### src/rtl/rx.sv
// Serial-to-parallel link receiver: start bit plus `SIZE data bits LSB first,
// collected into a DEPTH-entry FIFO that exposes a valid/ready interface.
`ifndef SIZE
`define SIZE 8
`endif

module rx #(
    parameter int DEPTH    = 2,
    parameter int routerid = -1,
    parameter     port     = "unknown"
) (
    input  logic             clk,
    input  logic             reset,
    input  logic             serial_in,
    output logic             channel_busy,
    output logic             rx_active,
    output logic [`SIZE-1:0] out_data,
    output logic             out_valid,
    input  logic             out_ready,
    output logic             overflow
);
    localparam int W    = `SIZE;
    localparam int CW   = (W > 1) ? $clog2(W) : 1;
    localparam int PW   = $clog2(DEPTH);
    localparam int NW   = PW + 1;

    localparam logic [0:0] IDLE = 1'b0;
    localparam logic [0:0] RECV = 1'b1;

    logic [0:0]    state;
    logic [CW-1:0] cnt;
    logic [W-2:0]  shift;

    logic [W-1:0]  mem [DEPTH];
    logic [PW-1:0] wr_ptr, rd_ptr;
    logic [NW-1:0] count;

    logic          last;
    logic          full;
    logic          push;
    logic          pop;
    logic [W-1:0]  word;

    assign last  = (state == RECV) && (cnt == CW'(W - 1));
    assign word  = {serial_in, shift};
    assign full  = (count == NW'(DEPTH));
    assign pop   = out_valid && out_ready;
    // A pop in the completion cycle frees the slot, so a full FIFO still accepts.
    assign push  = last && (!full || pop);

    assign channel_busy = full;
    assign rx_active    = (state == RECV);
    assign out_valid    = (count != '0);
    assign out_data     = mem[rd_ptr];

    always_ff @(posedge clk or negedge reset) begin
        if (!reset) begin
            state <= IDLE;
            cnt   <= '0;
            shift <= '0;
        end else begin
            case (state)
                IDLE: begin
                    if (serial_in) begin
                        state <= RECV;
                        cnt   <= '0;
                    end
                end
                RECV: begin
                    if (last) begin
                        state <= IDLE;
                        cnt   <= '0;
                    end else begin
                        shift[cnt] <= serial_in;
                        cnt        <= cnt + 1'b1;
                    end
                end
                default: state <= IDLE;
            endcase
        end
    end

    always_ff @(posedge clk or negedge reset) begin
        if (!reset) begin
            for (int i = 0; i < DEPTH; i++) mem[i] <= '0;
            wr_ptr   <= '0;
            rd_ptr   <= '0;
            count    <= '0;
            overflow <= 1'b0;
        end else begin
            if (push) begin
                mem[wr_ptr] <= word;
                wr_ptr      <= wr_ptr + 1'b1;
            end
            if (pop) rd_ptr <= rd_ptr + 1'b1;
            if (push && !pop)      count <= count + 1'b1;
            else if (pop && !push) count <= count - 1'b1;
            if (last && full && !pop) overflow <= 1'b1;
        end
    end

`ifndef SYNTHESIS
    always @(posedge clk) begin
        if (routerid > -1 && reset && push)
            $display("router %d %s rx : %d", routerid, port, word);
    end
`endif

endmodule

### config.mk
export PLATFORM = asap7
export DESIGN_NAME = rx
export DESIGN_NICKNAME = d
export VERILOG_FILES = /design/src/rtl/rx.sv
export SDC_FILE = /design/constraint.sdc
export NUM_CORES = 1
export LEC_CHECK = 0
export CAP_MARGIN = 20
export CORE_AREA = 2 2 11.3 11.5
export CORNER = BC
export DETAILED_ROUTE_END_ITERATION = 12
export DIE_AREA = 0 0 13.3 13.5
export DONT_BUFFER_PORTS = 1
export HOLD_SLACK_MARGIN = 6.0
export PLACE_DENSITY_LB_ADDON = 0.3
export SLEW_MARGIN = 10
export SYNTH_ARGS = -nofsm -noshare
export SYNTH_HDL_FRONTEND = slang
export SYNTH_SLANG_ARGS = --single-unit
### constraint.sdc
# times in ps, capacitances in fF
create_clock -name clk -period 340 [get_ports clk]
set_clock_uncertainty 15 [all_clocks]
set_input_delay 68 -clock clk [delete_from_list [all_inputs] [get_ports clk]]
set_output_delay 68 -clock clk [all_outputs]
set_load 0.5 [all_outputs]
## Word-level counts from Yosys, hierarchy flattened

Cells that the tools add are included.

| word-level totals | value |
|---|---|
| register bits | 32 |
| input bits | 4 |
| output and inout port bits | 12 |
| logic and storage cells | 59 |

| cells by class | value |
|---|---|
| add/sub/neg operators | 5 |
| $lt $le $gt $ge | 5 |
| equality and inequality tests | 3 |
| mux-type cells | 17 |
| bitwise operators | 4 |
| reduce and logical (&&, ||, !) cells | 16 |

Operators by type and width:

| operator | count |
|---|---|
| two-way mux 8 bit | 4 |
| bitwise mux 16 bit | 1 |
| logical AND 1 bit | 9 |
| demux 8 bit (select 1 bit) | 1 |
| bitwise mux 7 bit | 1 |
| two-way mux 3 bit | 2 |
| one-hot mux 3 bit (2 select lines) | 1 |
| greater-or-equal comparator 2 bit (second input constant) | 2 |
| less-than comparator 3 x 4 -> 1 bit (second input constant) | 1 |
| two-way mux 2 bit | 2 |
| NOT 1 -> 2 bit | 2 |
| nonzero test 2 bit | 2 |
| adder 3 x 1 -> 3 bit (second input constant) | 1 |
| demux 1 bit (select 3 bit) | 1 |
| equality test 3 bit (second input constant) | 1 |
| greater-or-equal comparator 3 x 1 -> 1 bit (second input constant) | 1 |
| zero test 1 bit | 3 |
| two-way mux 1 bit | 3 |
| adder 1 bit (second input constant) | 2 |
| adder 2 x 1 -> 2 bit (second input constant) | 1 |
| equality test 2 bit (second input constant) | 1 |
| less-than comparator 2 x 1 -> 1 bit (second input constant) | 1 |
| inequality test 2 bit (second input constant) | 1 |
| NOT 1 bit | 2 |
| 4 further kinds | 4 |

## Logic depth before layout (Yosys ltp)

Gate-level depths: netlist (run 1).

| depth | value |
|---|---|
| depth in word-level cells | 8 |
| depth in mapped cells | 7 |
| depth with buffers taken out | 4 |

## Worst setup path before layout (run 1)

Ideal clock, no wire load.

| timing | value |
|---|---|
| kind | register -> output |
| start point | register rd_ptr |
| end point | output port out_data[5] |
| data arrival time | 111.6 ps |
| required time | 257.0 ps |
| setup slack | 145.4 ps |
| cell stages (with the launch flop) | 5 |
| path buffers | 2 |
| cells stage by stage | DFFASRHQNx1 > BUFx2 > BUFx2 > NAND2x1 > OA21x2 |

| between the ends | value |
|---|---|
| cells in the longest elaborated chain, start to end | 4 |

Ends and longest elaborated chain:

| what | line | source |
|---|---|---|
| start, declared | 35 | `logic [PW-1:0] wr_ptr, rd_ptr;` |
| start signal, assigned | 95 | `if (pop) rd_ptr <= rd_ptr + 1'b1;` |
| NOT 1 -> 2 bit (not written as such) | 54 | `assign out_data = mem[rd_ptr];` |
| two-way mux 8 bit (not written as such) (3 in a row) | 54 |  |
| end, declared | 17 | `` output logic [`SIZE-1:0] out_data, `` |

No other way between the ends. The select of a mux whose other input is x is not followed.

## Worst setup path in the final report (run 1)

| timing | value |
|---|---|
| start point | register rd_ptr |
| end point | output port out_data[6] |

Same word-level chain as after synthesis.

==> results of run 1 <==
## stage by stage
stage / instances / power [mW]
finish: 261 / 0.719
floorplan: 196 / 0.639
global route: 261 / 0.750
CTS: 261 / 0.726
detailed placement: 252 / 0.638
global placement: 252 / 0.636
## layout make-up
class / instances / share of cell area (%)
Multi-Input combinational cell: 98 / 37.8
Tie cell: 32 / 5.06
Timing Repair Buffer: 1 / 0.263
Sequential cell: 32 / 43.8
Tap cell: 68 / 7.16
Inverter: 22 / 3.48
Clock buffer: 8 / 2.47
## how the worst max path moves through the flow
stage,start,endpoint,slack (ps),depth (start not counted)
3_3_place_gp,cnt[0],mem[15],110,4
6_report,rd_ptr,out_data[6],86,2
3_5_place_dp,cnt[0],mem[15],106,4
5_1_grt,rd_ptr,out_data[6],78,2
4_1_cts,rd_ptr,out_data[6],84,2
2_1_floorplan,rd_ptr,out_data[5],145,4
## cells by family (layout without fill, tap and decap cells)
kind of cell | Yosys count | in the layout | share of synthesized area (%)
AO/OA/AOI/OAI | 48 | 48 | 22.1
XOR/XNOR | 4 | 4 | 2.58
buffers and inverters | 34 | 31 | 8.92
flip-flops | 32 | 32 | 48.8
other | 1 | 32 | 0.176
AND/OR/NAND/NOR | 46 | 46 | 17.4
## sequential cells by signal (all words and copies together), names as in the netlist
register,flops
wr_ptr,1
rd_ptr,1
shift,7
rx_active,1
overflow,1
mem,16
cnt,3
count,2
## worst register-to-register path, stage by stage (launching register included)
cell and delay, ps:
DFFASRHQNx1 65, OR4x1 53, AO31x2 38, OR2x2 39, AOI22x1 16
## cell usage after synthesis (all sizes together) (2+ instances only)
cell | instances | area share, %
AOI21 | 7 | 3.3
BUF | 12 | 5.0
AND3 | 4 | 1.4
OA21 | 21 | 8.6
AND2 | 10 | 3.5
NOR2 | 4 | 1.6
XNOR2 | 3 | 1.9
AND4 | 2 | 0.94
OR4 | 7 | 3.1
DFFASRHQN | 32 | 49
AOI22 | 7 | 4.1
AO21 | 8 | 2.8
INV | 22 | 3.9
NAND2 | 17 | 6.0
## report_power, final
part	total (mW)	switching [mW]	internal, mW
clock	0.0873	0.0469	0.0404
sequential	0.340	0.0994	0.241
combinational	0.291	0.125	0.167
total	0.719	0.271	0.448
## routing by layer
layer,up-vias,part of all wire (%)
M4,16,8.2
M3,62,45
M1,567,-
M6,0,0
M7,-,0
M2,838,43
M5,2,3.1
==> results.sh, run 1 <==
export IMPL_critical_path_max_stage_delay_ps=88
export IMPL_wl_um=417
export IMPL_dieArea_um2=180
export IMPL_p_leak_nw=12.6
export IMPL_ys_types=27
export IMPL_power_density_mw_per_mm2=26000
export IMPL_wl_m3_um=188
export IMPL_wl_m2_um=180
export IMPL_clk_path_buf_depth=2
export IMPL_ys_ff_latch=32
export IMPL_initial_core_util_pct=29.3
export IMPL_r2r_end="mem[11]"
export IMPL_io_buffer_count=0
export IMPL_grt_pass1_wl_um=692
export IMPL_crit_buf_inv=0
export IMPL_clkTransAtPathRegs_ps=23
export IMPL_wl_m4_um=34
export IMPL_peakVddDrop_mv=4.39
export IMPL_setup_tns_ps=0
export IMPL_fin_crit_ps=254
export IMPL_syn_inst=165
export IMPL_ant_nets=0
export IMPL_rr_worst_depth=4
export IMPL_fin_crit_sh_pct=74.8
export IMPL_areaGrowthSynthToFinish_pct=11.4
export IMPL_hold_viol_final=0
export IMPL_coreArea_um2=84.8
export IMPL_grt_pass1_vias=1367
export IMPL_fin_area_um2=27.7
export IMPL_wire_per_inst_um=1.60
export IMPL_io_pins=16
export IMPL_use_m4_pct=1.64
export IMPL_htree_levels=2
export IMPL_crit_chain="NAND2x1 -> OA21x2"
export IMPL_drt_first_pass_iters=4
export IMPL_viasPerCell=5.69
export IMPL_worst_path_max_delay_cell="DFFASRHQNx1"
export IMPL_cts_buffers=5
export IMPL_clkLatencyLatePin_ps=37
export IMPL_synth_seq_area_share_pct=48.8
export IMPL_crit_family="flip-flops"
export IMPL_drc_errors=0
export IMPL_seqCellArea_um2=12.1
export IMPL_multi_input_area_um2=10.5
export IMPL_drv_cap=0
export IMPL_status="finished clean"
export IMPL_worst_slack_ps=85.5
export IMPL_grt_overflow=0
export IMPL_grt_max_degree=33
export IMPL_start_kind="flop"
export IMPL_n_antenna_cell=0
export IMPL_place_area_um2=26.9
export IMPL_hold_buffers=1
export IMPL_r2r_start="rx_active"
export IMPL_num_nets_final=196
export IMPL_final_util_pct=32.7
export IMPL_synth_ff_type="DFFASRHQNx1"
export IMPL_n_fill_cell=418
export IMPL_final_max_slew_viol_count=0
export IMPL_vias=1485
export IMPL_post_cts_resized=0
export IMPL_rsz0062_at_grt="false"
export IMPL_synthArstFlopShare_pct=100
export IMPL_worst_pin_slew_ps=113
export IMPL_rows=34
export IMPL_setup_viol=0
export IMPL_grt_busiest_layer="M2"
export IMPL_hold_slack_ps=17.5
export IMPL_final_layout_size_suffix_gt1_share_pct=29.0
export IMPL_drt_iter0_drc=28
export IMPL_pre_cts_ws_ps=106
export IMPL_r2r_slack_ps=100
export IMPL_min_to="shift[3]"
export IMPL_clock_sinks=32
export IMPL_hold_depth=1
export IMPL_cts_root_buffer="BUFx2"
export IMPL_hold_class="in -> reg"
export IMPL_worstPathArrival_ps=171
export IMPL_slew_headroom_pct=64.6
export IMPL_final_cell_mix="32 x DFFASRHQNx1, 32 x TIEHIx1, 22 x INVx1, 21 x OA21x2, 17 x NAND2x1"
export IMPL_critPathMaxFanout=17
export IMPL_yosysWarnings=1
export IMPL_crit_path_end_kind="output port"
export IMPL_grt_total_usage_pct=3.00
export IMPL_globalplace_congestion=0.533
export IMPL_grtUsagem3_pct=5.54
export IMPL_cts_tree="built"
export IMPL_cts_setup_buffers=0
export IMPL_syn_area_um2=24.8
export IMPL_synth_area_per_cell_um2=0.151
export IMPL_path_class="reg -> out"
export IMPL_grt_util_m2_pct=6.49
export IMPL_fmax_ghz=3.93
export IMPL_die_w_um=13.3
export IMPL_dpl_hpwl_um=298
export IMPL_die_h_um=13.5
export IMPL_required_ps=257
export IMPL_min_from="serial_in"
(Power assumes the default switching activity.)
==> run 2: changes to the inputs <==
--- a/config.mk
+++ b/config.mk
@@ -5,11 +5,12 @@
 export SDC_FILE = /design/constraint.sdc
 export NUM_CORES = 1
 export LEC_CHECK = 0
+export ABC_AREA = 1
 export CAP_MARGIN = 20
-export CORE_AREA = 2 2 11.3 11.5
+export CORE_AREA = 2 2 11.9 12.1
 export CORNER = BC
 export DETAILED_ROUTE_END_ITERATION = 12
-export DIE_AREA = 0 0 13.3 13.5
+export DIE_AREA = 0 0 13.9 14.1
 export DONT_BUFFER_PORTS = 1
 export HOLD_SLACK_MARGIN = 6.0
 export PLACE_DENSITY_LB_ADDON = 0.3
==> constraint.sdc (replaced) <==
# times in ps, capacitances in fF
create_clock -name clk -period 210 [get_ports clk]
set_clock_uncertainty 15 [all_clocks]
set_input_delay 42 -clock clk [delete_from_list [all_inputs] [get_ports clk]]
set_output_delay 42 -clock clk [all_outputs]
set_load 0.5 [all_outputs]
==> results.sh, run 2 <==
export IMPL_status="finished clean"
export IMPL_drt_first_pass_iters=2
export IMPL_grt_overflow=0
export IMPL_setup_viol=0
export IMPL_peakVddDrop_mv=7.18
export IMPL_critical_path_max_stage_delay_ps=45
export IMPL_clk_path_buf_depth=2
export IMPL_fin_crit_sh_pct=93.9
export IMPL_drt_iter0_drc=20
export IMPL_critPathMaxFanout=12
export IMPL_synth_fa_ha_area_share_pct=0
export IMPL_largest_reg_flops=16
export IMPL_grt_busiest_layer="M2"
export IMPL_cts_tree="built"
export IMPL_fin_crit_ps=197
export IMPL_yosysTopAreaCell="DFFASRHQNx1"
export IMPL_dpl_hpwl_um=319
export IMPL_grt_util_m2_pct=6.32
export IMPL_synth_top_area_share_pct=42.6
export IMPL_syn_area_um2=28.5
export IMPL_cts_root_buffer="BUFx2"
export IMPL_clkLatencyLatePin_ps=37
export IMPL_synth_most_common_cell="DFFASRHQNx1"
export IMPL_synth_xor_area_share_pct=1.13
export IMPL_required_ps=153
export IMPL_top_register="mem"
export IMPL_initial_core_util_pct=29.8
export IMPL_coreArea_um2=95.5
export IMPL_die_h_um=14.1
export IMPL_syn_inst=195
export IMPL_use_m4_pct=1.26
export IMPL_ant_nets=0
export IMPL_synth_simple_area_share_pct=31.3
export IMPL_grt_pass1_vias=1487
export IMPL_slew_headroom_pct=67.8
export IMPL_htree_levels=2
export IMPL_setup_tns_ps=0
export IMPL_synth_compound_area_share_pct=15.5
export IMPL_yosysWarnings=1
export IMPL_clkTransAtPathRegs_ps=22
export IMPL_clock_sinks=32
export IMPL_crit_family="flip-flops"
export IMPL_synth_area_leaders="DFFASRHQNx1 43%, OAI21x1 9.4%, NAND3x1 9.0%"
export IMPL_die_w_um=13.9
export IMPL_synth_area_per_cell_um2=0.146
export IMPL_synth_comb_area_leader="simple AND/OR/NAND/NOR gates"
export IMPL_io_pins=16
export IMPL_viasPerCell=5.30
export IMPL_path_class="reg -> out"
export IMPL_worst_pin_slew_ps=103
export IMPL_power_mw=1.23
export IMPL_worst_path_max_delay_cell="DFFASRHQNx1"
export IMPL_drc_errors=0
export IMPL_rsz0062_at_grt="false"
export IMPL_areaGrowthSynthToFinish_pct=14.4
export IMPL_hold_viol_final=0
export IMPL_synth_seq_area_share_pct=42.6
export IMPL_crit_path_end_kind="output port"
export IMPL_hold_class="in -> reg"
export IMPL_rows=36
export IMPL_final_max_slew_viol_count=0
export IMPL_final_util_pct=34.1
export IMPL_ys_types=25
export IMPL_grt_max_degree=33
export IMPL_dieArea_um2=196
export IMPL_wire_per_inst_um=1.40
export IMPL_num_nets_final=241
export IMPL_drv_cap=0
export IMPL_top_regs="mem: 16 flops, shift: 7 flops, cnt: 3 flops"
export IMPL_fmax_ghz=5.07
export IMPL_synth_commonest_cells="32 x DFFASRHQNx1, 31 x INVx1, 23 x OAI21x1"
export IMPL_p_leak_nw=14.8
export IMPL_cts_setup_buffers=0
export IMPL_final_cell_mix="32 x DFFASRHQNx1, 32 x TIEHIx1, 31 x INVx1, 23 x OAI21x1, 17 x AO21x1"
export IMPL_ys_ff_latch=32
export IMPL_crit_buf_inv=1
export IMPL_vias=1638
export IMPL_synthArstFlopShare_pct=100
export IMPL_power_density_mw_per_mm2=37600
export IMPL_globalplace_congestion=0.517
export IMPL_wl_um=432
export IMPL_n_antenna_cell=0
export IMPL_final_layout_size_suffix_gt1_share_pct=18.6
export IMPL_grt_pass1_wl_um=731
export IMPL_start_kind="flop"
export IMPL_grtUsagem3_pct=5.74
export IMPL_io_buffer_count=0
export IMPL_worstPathArrival_ps=140
export IMPL_grt_total_usage_pct=2.89
export IMPL_synth_ff_type="DFFASRHQNx1"
export IMPL_n_fill_cell=463
export IMPL_cts_buffers=5
export IMPL_crit_chain="BUFx3 -> NOR2x1 -> AO21x1"
## run 2: changes by cell type in the layout (fill, tap and decap cells not counted), moves of 9 or more
cell and delta:
AO21x1 +9, INVx1 +9, OA21x2 -21, NOR2x1 +13, NAND2x2 +13, OAI21x1 +23
NAND3x1 +16
## run 2: worst register-to-register path, stage by stage (launching register included)
cell and delay, ps:
DFFASRHQNx1 58, NOR3x1 25, NOR2x2 22, BUFx6f 26
NAND3x1 16, NAND2x2 11
## run 2: logic make-up after synthesis
kind of cell | after synthesis
flops | 32
compound gates | 42
simple gates | 76
buf+inv | 42
other cells | 1
xor+xnor | 2
## run 2: final timing paths
kind | end | cells past startpoint | from | slack, ps
setup / recovery | out_data[7] | 3 | rd_ptr | 13
min in group asynchronous | count[0] | 2 | reset | 17
hold / removal | count[1] | 3 | out_ready | 9
hold reg to reg | shift[4] | 1 | shift[4] | 23
setup reg to reg | mem[12] | 5 | count[1] | 23
max in group asynchronous | mem[15] | 2 | reset | 141
## run 2: layer usage
layer  up-vias  wire length [um]
M7           -                 0
M6           0                 0
M5           0                11
M4          16                25
M3          55               214
M2         907               180
M1         660                 -
## run 2: repair_timing
action | CTS | global route
endpoints found under the hold margin | 46 | 1
hold buffers | 4 | 1
gates resized for setup | 0 | 0
## run 2: power by group
group / internal, mW / switching, mW / total, mW / leakage (nW)
clock network: 0.0747 / 0.0761 / 0.151 / 0.522
logic: 0.225 / 0.409 / 0.634 / 10.7
registers: 0.370 / 0.0714 / 0.441 / 3.59
## run 2: per-stage QoR
stage / setup WS, ps / hold slack, ps / instances / area, um2
3_5_place_dp: 27.3 / 11.2 / 297 / 31.5
4_1_cts: 10.7 / 6.46 / 308 / 32.5
2_1_floorplan: 24.4 / 10.1 / 226 / 29.8
6_report: 12.9 / 8.65 / 309 / 32.6
3_3_place_gp: 28.4 / 11.2 / 297 / 31.5
5_1_grt: 6.27 / 6.78 / 309 / 32.6
## run 2: cell type report
class	count	area, um2	share of cell area (%)
Clock buffer	7	0.714	2.19
Inverter	33	1.49	4.56
Multi-Input combinational cell	120	13.6	41.8
Sequential cell	32	12.1	37.2
Tap cell	72	2.10	6.44
Tie cell	32	1.40	4.30
Timing Repair Buffer	13	1.12	3.45
